File: src/rtl/audio_i2s_tx_if.sv
// Purpose : sample input and I2S pin bundle for audio_i2s_tx.
// Ports   : i_sample/i_sample_valid (sample strobe in), o_bclk/o_lrclk/o_sdata
//           (I2S pins), o_frame_stb/o_overrun (status pulses).
// slave = the serialiser; master = whoever feeds samples and watches the pins.
interface audio_i2s_tx_if;
  logic [8:0] i_sample;
  logic       i_sample_valid;
  logic       o_bclk;
  logic       o_lrclk;
  logic       o_sdata;
  logic       o_frame_stb;
  logic       o_overrun;

  modport slave (
    input  i_sample, i_sample_valid,
    output o_bclk, o_lrclk, o_sdata, o_frame_stb, o_overrun
  );

  modport master (
    output i_sample, i_sample_valid,
    input  o_bclk, o_lrclk, o_sdata, o_frame_stb, o_overrun
  );
endinterface

File: src/rtl/audio_i2s_tx.sv
// Purpose : I2S mono transmitter; 9-bit unsigned sample -> 16-bit two's complement,
//           MSB-first with one-bit delay, same word in left and right slots.
// Latency : sample valid to MSB on o_sdata <= 64N + 2N cycles; all outputs registered.
// Backpr. : none; one sample is held, a newer sample overwrites it (o_overrun pulses).
// Ports   : i_clk, i_rst (sync, active-high), io_i2s (slave modport of audio_i2s_tx_if).
module audio_i2s_tx #(
  parameter int CLKS_PER_BCLK_HALF = 4
) (
  input  logic          i_clk,
  input  logic          i_rst,
  audio_i2s_tx_if.slave io_i2s
);

  localparam int N = CLKS_PER_BCLK_HALF;
  localparam int DIV_W = (N > 1) ? $clog2(N) : 1;
  localparam logic [DIV_W-1:0] DIV_LAST = DIV_W'(N - 1);

  logic [DIV_W-1:0] r_div;
  logic             r_bclk;
  logic [4:0]       r_b;
  logic             r_lrclk;
  logic             r_sdata;
  logic             r_frame_stb;
  logic             r_overrun;
  logic [15:0]      r_word;
  logic [8:0]       r_held;
  logic             r_pending;

  logic             w_half_end;
  logic             w_fall;
  logic             w_latch;
  logic [4:0]       w_b_next;
  logic [3:0]       w_k;
  logic [3:0]       w_bit_idx;
  logic             w_bit;
  logic [15:0]      w_conv;

  assign w_half_end = (r_div == DIV_LAST);
  // BCLK is about to go 1->0: this is the only edge where data/word-select move.
  assign w_fall     = w_half_end && r_bclk;
  assign w_latch    = w_fall && (r_b == 5'd31);
  assign w_b_next   = r_b + 5'd1;
  assign w_k        = w_b_next[3:0];

  // 16-k (mod 16) selects word[15..1] for k=1..15 and wraps to word[0] for
  // k=0, which is exactly the delayed LSB of the slot just finished.
  assign w_bit_idx  = 4'd0 - w_k;
  assign w_bit      = r_word[w_bit_idx];

  // held - 256 is the offset-binary to two's complement flip of the top bit;
  // the result fits 9 signed bits, then scaled by 128 into the 16-bit word.
  assign w_conv     = {~r_held[8], r_held[7:0], 7'd0};

  always_ff @(posedge i_clk) begin
    if (i_rst) begin
      r_div       <= '0;
      r_bclk      <= 1'b0;
      r_b         <= 5'd0;
      r_lrclk     <= 1'b0;
      r_sdata     <= 1'b0;
      r_frame_stb <= 1'b0;
      r_overrun   <= 1'b0;
      r_word      <= 16'h0000;
      r_held      <= 9'd256;
      r_pending   <= 1'b0;
    end else begin
      // Bit clock divider.
      if (w_half_end) begin
        r_div  <= '0;
        r_bclk <= ~r_bclk;
      end else begin
        r_div  <= r_div + DIV_W'(1);
      end

      // Slot position, word select and serial data all advance on the fall.
      if (w_fall) begin
        r_b     <= w_b_next;
        r_lrclk <= w_b_next[4];
        r_sdata <= w_bit;
        // Word swap happens after w_bit was taken from the old word.
        if (w_latch) begin
          r_word <= w_conv;
        end
      end

      r_frame_stb <= w_latch;
      // A sample arriving on the latch cycle is not an overrun: the old one
      // is consumed by the latch at the same edge.
      r_overrun   <= io_i2s.i_sample_valid && r_pending && !w_latch;

      if (io_i2s.i_sample_valid) begin
        r_held    <= io_i2s.i_sample;
        r_pending <= 1'b1;
      end else if (w_latch) begin
        r_pending <= 1'b0;
      end
    end
  end

  assign io_i2s.o_bclk      = r_bclk;
  assign io_i2s.o_lrclk     = r_lrclk;
  assign io_i2s.o_sdata     = r_sdata;
  assign io_i2s.o_frame_stb = r_frame_stb;
  assign io_i2s.o_overrun   = r_overrun;

endmodule

File: src/flat_wrapper.sv
// flat-port wrapper written by rule: the top's interface ports become plain ports
module audio_i2s_tx_flat 
#(
  parameter int CLKS_PER_BCLK_HALF = 4
)
  (i_clk, i_rst, io_i2s_i_sample, io_i2s_i_sample_valid, io_i2s_o_bclk, io_i2s_o_lrclk, io_i2s_o_sdata, io_i2s_o_frame_stb, io_i2s_o_overrun);
  audio_i2s_tx_if io_i2s_i ();
  input  logic i_clk;
  input  logic i_rst;
  input wire logic [$bits(io_i2s_i.i_sample)-1:0] io_i2s_i_sample;
  input wire logic [$bits(io_i2s_i.i_sample_valid)-1:0] io_i2s_i_sample_valid;
  output wire logic [$bits(io_i2s_i.o_bclk)-1:0] io_i2s_o_bclk;
  output wire logic [$bits(io_i2s_i.o_lrclk)-1:0] io_i2s_o_lrclk;
  output wire logic [$bits(io_i2s_i.o_sdata)-1:0] io_i2s_o_sdata;
  output wire logic [$bits(io_i2s_i.o_frame_stb)-1:0] io_i2s_o_frame_stb;
  output wire logic [$bits(io_i2s_i.o_overrun)-1:0] io_i2s_o_overrun;
  assign io_i2s_i.i_sample = io_i2s_i_sample;
  assign io_i2s_i.i_sample_valid = io_i2s_i_sample_valid;
  assign io_i2s_o_bclk = io_i2s_i.o_bclk;
  assign io_i2s_o_lrclk = io_i2s_i.o_lrclk;
  assign io_i2s_o_sdata = io_i2s_i.o_sdata;
  assign io_i2s_o_frame_stb = io_i2s_i.o_frame_stb;
  assign io_i2s_o_overrun = io_i2s_i.o_overrun;
  audio_i2s_tx #(.CLKS_PER_BCLK_HALF(CLKS_PER_BCLK_HALF)) u_core (.i_clk(i_clk), .i_rst(i_rst), .io_i2s(io_i2s_i));
endmodule
File: config.mk
export PLATFORM = ihp-sg13g2
export DESIGN_NAME = audio_i2s_tx_flat
export DESIGN_NICKNAME = d
export VERILOG_FILES = /design/src/rtl/audio_i2s_tx_if.sv /design/src/rtl/audio_i2s_tx.sv /design/src/flat_wrapper.sv
export SDC_FILE = /design/constraint.sdc
export NUM_CORES = 1
export LEC_CHECK = 0
export ABC_AREA = 1
export BUFFER_PORTS_ARGS = -buffer_cell sg13g2_buf_2
export CAP_MARGIN = 30
export CORE_UTILIZATION = 51
export CTS_CLUSTER_SIZE = 5
export DETAILED_ROUTE_END_ITERATION = 12
export GPL_TIMING_DRIVEN = 0
export PLACE_DENSITY_LB_ADDON = 0.3
export RECOVER_POWER = 25
export SETUP_SLACK_MARGIN = 0.05
export SLEW_MARGIN = 20
export SYNTH_ARGS = -nofsm -noshare
export SYNTH_HDL_FRONTEND = slang
export SYNTH_SLANG_ARGS = --single-unit
File: constraint.sdc
create_clock -name i_clk -period 0.95 [get_ports i_clk]
set_input_delay 0.19 -clock i_clk [delete_from_list [all_inputs] [get_ports i_clk]]
set_output_delay 0.19 -clock i_clk [all_outputs]
set_load 0.02 [all_outputs]
==> results of run 1 <==
[critical path, cell delays in order (launching register included)]
cell      delay (ps)
dfrbpq_2         210
inv_1             70
nor3_2           110
nand3_1          170
nor2_2           130
buf_2            120
nand2_2           50
nand2_2           30
[kinds of logic after synthesis]
logic type / Yosys count / synth area share (%)
and+or+nand+nor: 71 / 23.3
DFF: 30 / 59.4
buffers and inverters: 27 / 7.26
AOI/OAI and AO/OA: 26 / 9.75
other: 1 / 0.293
[timing repair]
item,in CTS,in global routing
pin swaps,13,9
resized for setup,19,25
endpoints found under the setup margin,17,24
setup buffers,7,7
[power by group through the flow]
| stage | Combinational, mW | Clock (mW) | Sequential, mW |
|---|---|---|---|
| 4_1_cts | 0.0916 | 0.560 | 1.76 |
| 3_3_place_gp | 0.0774 | 0 | 1.78 |
| 6_report | 0.101 | 0.547 | 1.76 |
| 5_1_grt | 0.114 | 0.614 | 1.76 |
| 3_5_place_dp | 0.0871 | 0 | 1.78 |
| 2_1_floorplan | 0.0525 | 0 | 1.78 |
[sequential cells by signal (all words and copies together) (netlist names)]
| name | flops |
|---|---|
| u_core.io_i2s.o_bclk | 1 |
| u_core.io_i2s.o_frame_stb | 1 |
| u_core.io_i2s.o_lrclk | 1 |
| u_core.io_i2s.o_overrun | 1 |
| u_core.io_i2s.o_sdata | 1 |
| u_core.r_b | 4 |
| u_core.r_div | 2 |
| u_core.r_held | 9 |
| u_core.r_pending | 1 |
| u_core.r_word | 9 |
[metal layers]
layer	vias to the layer above	share of wire (%)	track usage, %
Metal5	-	0	0
Metal2	505	60	16.3
Metal1	647	-	-
Metal3	37	36	7.61
Metal4	0	4.1	0
[worst max-delay path by stage]
stage / start / to / slack (ps)
after floorplan: u_core.io_i2s.o_bclk / u_core.r_word[10] / 20
after global placement: u_core.r_div[0] / u_core.r_word[10] / -170
after detailed placement: u_core.r_b[0] / u_core.r_word[12] / -340
after CTS: u_core.r_b[0] / u_core.r_word[12] / -80
after global routing: u_core.r_div[0] / u_core.io_i2s.o_lrclk / -120
final: u_core.r_b[2] / u_core.r_word[15] / -60
[cell type report]
cell class	instances	area share [%]
Clock buffer	14	3.64
Buffer	7	2.13
Clock inverter	2	0.336
Inverter	20	3.41
Timing Repair Buffer	35	10.0
Tie cell	30	6.72
Sequential cell	30	45.7
Multi-Input combinational cell	97	28.0
[metrics by stage]
| stage | power [mW] | instances |
|---|---|---|
| 2_1_floorplan | 1.83 | 184 |
| 5_1_grt | 2.49 | 235 |
| 6_report | 2.41 | 235 |
| 4_1_cts | 2.41 | 229 |
| 3_3_place_gp | 1.86 | 198 |
| 3_5_place_dp | 1.87 | 206 |
[cells in the final DEF, fill, tap and decap left out]
cell,synthesis,final
a21oi_1,15,13
a21oi_2,0,2
a221oi_1,1,1
and2_1,1,1
buf_1,5,22
buf_2,1,31
buf_8,1,3
dfrbpq_1,30,23
dfrbpq_2,0,7
inv_1,19,21
inv_2,1,1
nand2_1,30,13
nand2_2,0,17
nand2b_1,1,1
nand3_1,16,16
nor2_1,12,11
nor2_2,1,2
nor2b_1,2,2
nor3_1,7,5
nor3_2,1,3
o21ai_1,10,10
tiehi,1,30
==> metrics.yaml, run 1 <==
status:
  status: "finished with violations"
  violations: "setup timing"
pwr:
  p_per_area_mw_per_mm2: 743
  seq_power_share_pct: 73.1
  combPwrFrac_pct: 4.2
  internal-power_mw: 2.03
  p_switching_uw: 378
  clkPwrFrac_pct: 22.7
  leakage_nw: 106
  power.share.switching_pct: 15.7
  peakVddDrop_mv: 7.55
timing:
  drv_fanout: 0
  fmax_mhz: 995
  rsz0062_at_grt: "yes"
  slew_viol_final: 0
  finalHoldViolCount: 0
  slew_headroom_pct: 93.4
  setup_viol: 11
  timing.clock.skew_ps: 13.5
  final.setup.tns_ps: -492
  hold_ws_ps: 117
  layout_worst_path_cycle_share_pct: 106
  finalCriticalPeriod_ps: 1010
  setup_slack_ps: -55.1
  tightest_slew_ps: 166
route:
  via_per_inst: 5.06
  drt_wl_total_um: 4390
  post_drt_wl_per_cell_um: 18.7
  drt_first_pass_iters: 4
  drc: 0
  wl_metal2_um: 2620
  drtIter0Drc: 83
  vias: 1189
  dr_wl_metal4_um: 178
  ant_nets: 0
  metal3_length_um: 1590
floorplan:
  top_level_ports: 17
  dieWidth_um: 105
  die-area_mm2: 0.0110
  rows: 18
  nWellTaps: 0
  core-area_mm2: 0.00470
  die_h_um: 105
  start_util_pct: 52.6
setup_path:
  r2r_setup_slack_ps: -60
  critPathMaxFanout: 5
  cp.arrival_ps: 1130
  timing.rr.end: "u_core.r_word[15]"
  r2r_cells: 7
  path_class: "reg -> reg"
  r2r-start: "u_core.r_b[2]"
  required_ps: 1070
  endpoint_kind: "register"
  worst_setup_path_start_kind: "register"
worst_hold_path:
  min_path_type: "in -> reg"
  holdPathEnd: "u_core.r_held[0]"
  timing.hold.worst_path_depth: 3
  hp-start: "io_i2s_i_sample[0]"
global_route:
  grt_pass1_wl_um: 6670
  grt.total_usage_pct: 5.69
  overflow: 0
  grt_max_degree: 9
  antenna_found_initial: 0
  grt_pass1_vias: 1139
final_layout:
  regArea_mm2: 0.00148
  nNetsFinal: 242
  fin_util_pct: 68.9
  final_cell_area_mm2: 0.00324
  syn2layout_area_growth_pct: 31.0
  antenna_cells: 0
  n_fill_cell: 240
  drive_gt1_share_pct: 28.1
  multi_input_area_um2: 909
clocking:
  insertion_delay_ps: 230
  cts_buffers: 9
  clk_pin_slew_ps: 60
  cts_tree: "built"
  postCtsHoldBufs: 0
  cts-htree-levels: 3
  clockRootBuffer: "buf_2"
  clock-sinks: 30
  cts_buffer_depth: 2
placed_design:
  hpwl_um: 3060
  dp_slack_ps: -343
  postPlaceCellArea_mm2: 0.00288
  io_buffers: 14
  place_congestion: 0.474
logic_synthesis:
  synth_flop_cell: "dfrbpq_1"
  yosys-top-cells-area: "dfrbpq_1 (59%), nand2_1 (8.8%), nand3_1 (5.9%), a21oi_1 (5.5%), inv_1 (4.2%)"
  synth.avg_cell_area_um2: 16.0
  yosys.area.top_type: "dfrbpq_1"
  ys_types: 19
  ys_seq_elements: 30
  seq_area_frac_synth_pct: 59.4
  synth_warnings: 1
  synthTopCellsByCount: "dfrbpq_1 (30), nand2_1 (30), inv_1 (19)"
  synthesis.area_mm2: 0.00247
  postSynthCellCount: 155
  synth_top_area_share_pct: 59.4
run:
  max-cap-violations: 0
Note: power is estimated with default switching activity, not from simulation.
==> run 2, diff against run 1 <==
--- a/config.mk
+++ b/config.mk
@@ -6,16 +6,15 @@
 export NUM_CORES = 1
 export LEC_CHECK = 0
 export ABC_AREA = 1
-export BUFFER_PORTS_ARGS = -buffer_cell sg13g2_buf_2
 export CAP_MARGIN = 30
-export CORE_UTILIZATION = 51
+export CORE_UTILIZATION = 60
 export CTS_CLUSTER_SIZE = 5
 export DETAILED_ROUTE_END_ITERATION = 12
+export DONT_BUFFER_PORTS = 1
 export GPL_TIMING_DRIVEN = 0
 export PLACE_DENSITY_LB_ADDON = 0.3
 export RECOVER_POWER = 25
 export SETUP_SLACK_MARGIN = 0.05
-export SLEW_MARGIN = 20
 export SYNTH_ARGS = -nofsm -noshare
 export SYNTH_HDL_FRONTEND = slang
 export SYNTH_SLANG_ARGS = --single-unit
==> constraint.sdc (replaced) <==
create_clock -name i_clk -period 1.1 [get_ports i_clk]
set_input_delay 0.22 -clock i_clk [delete_from_list [all_inputs] [get_ports i_clk]]
set_output_delay 0.22 -clock i_clk [all_outputs]
set_load 0.02 [all_outputs]
==> run 2 against run 1 <==
The run now ends clean. Combinational power is 37% lower. Largest cell class unchanged. Via count decreased by 2.2%. Register-to-register slack gained 110 ps. Non-clock buffer count shrank 19. Clock skew decreased by 5.1 ps. Hold slack worse by 25 ps. Sequential share of layout area rose by 3.7 points. Maximum frequency fell by 3.9%. Critical path type unchanged. Design area down 7.9%. Final cell count decreased by 10%.
==> metrics.yaml, run 2 (synthesis results as in run 1) <==
final_layout:
  final_common_cell: "tiehi"
  syn2layout_area_growth_pct: 20.6
  drive_gt1_share_pct: 15.6
  mostFrequentLayoutCells: "tiehi (30), dfrbpq_1 (27), inv_1 (21)"
  reg_top3: "u_core.r_held x9, u_core.r_word x9, u_core.r_b x4"
  antenna_cells: 0
  nNetsFinal: 223
  fin_util_pct: 77.3
route:
  drt_first_pass_iters: 4
  via_per_inst: 5.51
  vias: 1163
  drc: 0
  wl_metal2_um: 2220
  ant_nets: 0
  post_drt_wl_per_cell_um: 19.3
  metal3_length_um: 1550
  drt_wl_total_um: 4080
  dr_wl_metal4_um: 289
  drtIter0Drc: 171
clocking:
  cts_tree: "built"
  insertion_delay_ps: 220
  cts_buffer_depth: 2
  clockRootBuffer: "buf_2"
  clk_pin_slew_ps: 50
  postCtsHoldBufs: 0
  clock-sinks: 30
  cts-htree-levels: 3
  cts_buffers: 9
timing:
  drv_fanout: 0
  rsz0062_at_grt: "yes"
  layout_worst_path_cycle_share_pct: 95.1
  setup_viol: 0
  slew_viol_final: 0
  fmax_mhz: 956
  hold_ws_ps: 91.3
  finalHoldViolCount: 0
  slew_headroom_pct: 92.4
  finalCriticalPeriod_ps: 1050
  timing.clock.skew_ps: 8.37
  tightest_slew_ps: 189
placed_design:
  hpwl_um: 2900
  io_buffers: 0
  place_congestion: 0.486
floorplan:
  start_util_pct: 64.1
  nWellTaps: 0
  die_h_um: 99.2
  rows: 16
  die-area_mm2: 0.00985
  core-area_mm2: 0.00386
  top_level_ports: 17
  dieWidth_um: 99.2
status:
  status: "finished clean"
global_route:
  grt_pass1_vias: 1131
  busiest_layer: "Metal2"
  grt.total_usage_pct: 6.54
  antenna_found_initial: 0
  grt_pass1_wl_um: 6690
  use_metal2_pct: 18.3
  globalRoutemetal3Util_pct: 8.97
  grt_max_degree: 9
  use_metal4_pct: 0.102
  overflow: 0
worst_hold_path:
  min_path_type: "in -> reg"
run:
  max-cap-violations: 0
setup_path:
  critPathMaxFanout: 8
  worst_setup_path_start_kind: "register"
  crit_top_cell: "nand3_1"
  cp_cell_sequence: "nand3_1 > inv_2 > nand3_1 > buf_2 > buf_8 > nand3_1 > nand2_1"
  required_ps: 1200
  path_class: "reg -> reg"
  cp.arrival_ps: 1140
  cpMaxStageDelayCell: "dfrbpq_2"
  critPathMaxStageDelay_ps: 230
  endpoint_kind: "register"
pwr:
  leakage_nw: 69.9
  p_per_area_mw_per_mm2: 665
  peakVddDrop_mv: 6.13
## run 2: cell types whose count changed in the layout (fill, tap and decap cells not counted), moves of 2 or more
cell	before	now
dfrbpq_1	23	27
a21oi_2	2	0
buf_2	31	11
buf_1	22	18
a21oi_1	13	15
nand2_2	17	12
dfrbpq_2	7	3
nand2_1	13	18
## run 2: final timing paths
check,start,endpoint,slack (ps),cells past startpoint
worst min-delay path,io_i2s_i_sample[0],u_core.r_held[0],90,2
worst max register to register,u_core.io_i2s.o_bclk,u_core.r_word[13],50,7
worst max-delay path,u_core.io_i2s.o_bclk,u_core.r_word[13],50,7
worst min register to register,u_core.r_held[1],u_core.r_word[8],290,2
## run 2: worst max-delay path, delay by kind of cell (launching register included)
family | cells | cell delay, ps
simple gates | 4 | 420
buf+inv | 3 | 280
flops | 1 | 230
## run 2: per-layer routing
layer   part of all wire (%)  vias up
Metal5                  0.51        -
Metal3                    38       55
Metal2                    54      504
Metal4                   7.1        2
Metal1                     -      602
## run 2: what timing repair did
action / in CTS / in global routing
gates cloned: 0 / 0
endpoints found under the setup margin: 14 / 12
pin swaps: 6 / 6
gates resized for setup: 13 / 14
setup buffers: 7 / 2
## run 2: report_power, final
group	total, mW	internal, mW	switching [mW]
Sequential	1.52	1.50	0.0169
Clock	0.398	0.165	0.233
Combinational	0.0634	0.0176	0.0458
Total	1.98	1.69	0.295
## run 2: cell type report
type / count / area (um2)
Clock buffer: 9 / 81.6
Buffer: 7 / 68.9
Timing Repair Buffer: 16 / 151
Inverter: 20 / 111
Fill cell: 164 / 876
Multi-Input combinational cell: 97 / 869
Tie cell: 30 / 218
Sequential cell: 30 / 1480
Clock inverter: 2 / 10.9
## run 2: stage by stage
| stage | setup WS, ps | TNS (ps) | power [mW] | std cells | cell area [um2] |
|---|---|---|---|---|---|
| 2_1_floorplan | 129 | 0 | 1.58 | 184 | 2690 |
| 3_3_place_gp | -60.1 | -516 | 1.59 | 184 | 2690 |
| 3_5_place_dp | -199 | -1730 | 1.60 | 192 | 2740 |
| 5_1_grt | -1.92 | -1.92 | 2.06 | 211 | 2980 |
| 6_report | 54.2 | 0 | 1.98 | 211 | 2980 |
| 4_1_cts | 4.04 | 0 | 1.99 | 210 | 2970 |
==> run 3, diff against run 2 <==
==> constraint.sdc (replaced) <==
create_clock -name i_clk -period 1.02 [get_ports i_clk]
set_input_delay 0.204 -clock i_clk [delete_from_list [all_inputs] [get_ports i_clk]]
set_output_delay 0.204 -clock i_clk [all_outputs]
set_load 0.02 [all_outputs]
==> run 3 against run 2 <==
Sequential share of layout area decreased by 0.33 points. Maximum frequency increased by 3.2%. Non-clock buffer count is 1 higher. Global-route usage grew 0.48 points. Design area increased by 0.91%. Combinational power is 13% higher. Clock-buffer cell count is 5 higher. Utilization is 0.70 points higher. Critical path depth increased by 1. Critical path type unchanged. Final cell count grew 2.8%. First-iteration DRC count fell by 25%. Total power grew 13%.
==> metrics.yaml, run 3 (synthesis results as in run 1) <==
global_route:
  overflow: 0
  grt_pass1_wl_um: 7160
  antenna_found_initial: 0
  grt.total_usage_pct: 7.02
  grt_max_degree: 9
  grt_pass1_vias: 1173
timing:
  slew_viol_final: 0
  slew_headroom_pct: 92.6
  final.setup.tns_ps: 0
  setup_viol: 0
  rsz0062_at_grt: "yes"
  layout_worst_path_cycle_share_pct: 99.3
  timing.clock.skew_ps: 13.5
  tightest_slew_ps: 187
  finalHoldViolCount: 0
  drv_fanout: 0
  finalCriticalPeriod_ps: 1010
  fmax_mhz: 987
setup_path:
  cpMaxStageDelayCell: "dfrbpq_2"
  endpoint_kind: "register"
  critPathMaxStageDelay_ps: 230
  required_ps: 1140
  cp_cell_sequence: "nand3_1 > inv_2 > nand3_1 > buf_2 > nor2_2 > buf_2 > nand2_2 > nand2_1"
  critPathMaxFanout: 3
  path_buf_inv: 3
  crit_family: "simple AND/OR/NAND/NOR gates"
  cp.arrival_ps: 1130
  path_class: "reg -> reg"
  worst_setup_path_start_kind: "register"
route:
  ant_nets: 0
  post_drt_wl_per_cell_um: 20.5
  drt_wl_total_um: 4450
  vias: 1205
  drtIter0Drc: 129
  drc: 0
  via_per_inst: 5.55
  drt_first_pass_iters: 4
clocking:
  cts_buffers: 9
  clock-sinks: 30
  clockRootBuffer: "buf_2"
  postCtsHoldBufs: 0
  cts-htree-levels: 3
  insertion_delay_ps: 230
  cts_tree: "built"
  clk_pin_slew_ps: 60
  cts_buffer_depth: 2
pwr:
  power.share.switching_pct: 16.1
  p_per_area_mw_per_mm2: 742
  seq_power_share_pct: 73.4
  leakage_nw: 69.2
  p_switching_uw: 359
  peakVddDrop_mv: 6.45
  combPwrFrac_pct: 3.2
  clkPwrFrac_pct: 23.4
  internal-power_mw: 1.87
placed_design:
  hpwl_um: 3000
  place_congestion: 0.472
  postPlaceCellArea_mm2: 0.00275
  io_buffers: 0
status:
  status: "finished clean"
final_layout:
  final_cell_area_mm2: 0.00301
  nNetsFinal: 224
  reg_top3: "u_core.r_held x9, u_core.r_word x9, u_core.r_b x4"
  final_common_cell: "tiehi"
  drive_gt1_share_pct: 16.1
  syn2layout_area_growth_pct: 21.7
  mostFrequentLayoutCells: "tiehi (30), dfrbpq_1 (25), buf_1 (21), inv_1 (21), nand2_1 (21)"
  antenna_cells: 0
floorplan:
  rows: 16
  die-area_mm2: 0.00985
  nWellTaps: 0
  dieWidth_um: 99.2
  die_h_um: 99.2
  core-area_mm2: 0.00386
  start_util_pct: 64.1
  top_level_ports: 17
run:
  max-cap-violations: 0
worst_hold_path:
  min_path_type: "in -> reg"
[run 3: changes by cell type in the layout (fill, tap and decap cells not counted)]
cell      previous run  this run
buf_2               11        15
buf_1               18        21
nand2_1             18        21
nand2_2             12         9
dfrbpq_1            27        25
dfrbpq_2             3         5
buf_8                3         2
[run 3: final cells by class]
type	instances	area, um2
clock inverters	2	10.9
fillers	161	849
multi-input cells	97	858
plain buffers	7	68.9
tie cells	30	218
inverters	20	111
repair buffers	17	149
flip-flops and latches	30	1480
clock buffers	14	118
[run 3: layer usage]
layer / vias up / track usage [%] / wire length, um
Metal3: 64 / 9.31 / 1630
Metal5: - / 0 / 20
Metal1: 612 / - / -
Metal4: 3 / 0.661 / 359
Metal2: 526 / 19.5 / 2440
[run 3: power by group through the flow]
stage / sequential, mW / clock, mW / combinational, mW
after floorplan: 1.66 / 0 / 0.0488
after global placement: 1.66 / 0 / 0.0561
after detailed placement: 1.66 / 0 / 0.0646
after CTS: 1.64 / 0.531 / 0.0674
after global routing: 1.64 / 0.580 / 0.0842
final: 1.64 / 0.523 / 0.0716
[run 3: worst paths after layout]
check	from	end	slack, ps	cells past startpoint
setup / recovery	u_core.io_i2s.o_bclk	u_core.r_word[14]	7	8
hold / removal	io_i2s_i_sample[0]	u_core.r_held[0]	70	2
setup reg to reg	u_core.io_i2s.o_bclk	u_core.r_word[14]	7	8
hold reg to reg	u_core.r_pending	u_core.io_i2s.o_overrun	280	2
[run 3: repair_timing]
action / 4_1_cts / 5_1_grt
hold endpoints to repair: 0 / 0
resized for setup: 13 / 12
pin swaps: 3 / 3
endpoints found under the setup margin: 14 / 19
setup buffers: 8 / 2
[run 3: stage by stage]
stage	hold slack [ps]	std cells	worst slack (ps)	utilization, %	total power [mW]
after floorplan	260	184	84.7	-	1.71
after global placement	271	184	-86.8	69.6	1.72
after detailed placement	271	192	-294	71.1	1.73
after CTS	55.7	216	2.64	77.9	2.24
after global routing	47.8	217	-74.6	78.0	2.30
final	66.0	217	6.84	78.0	2.23
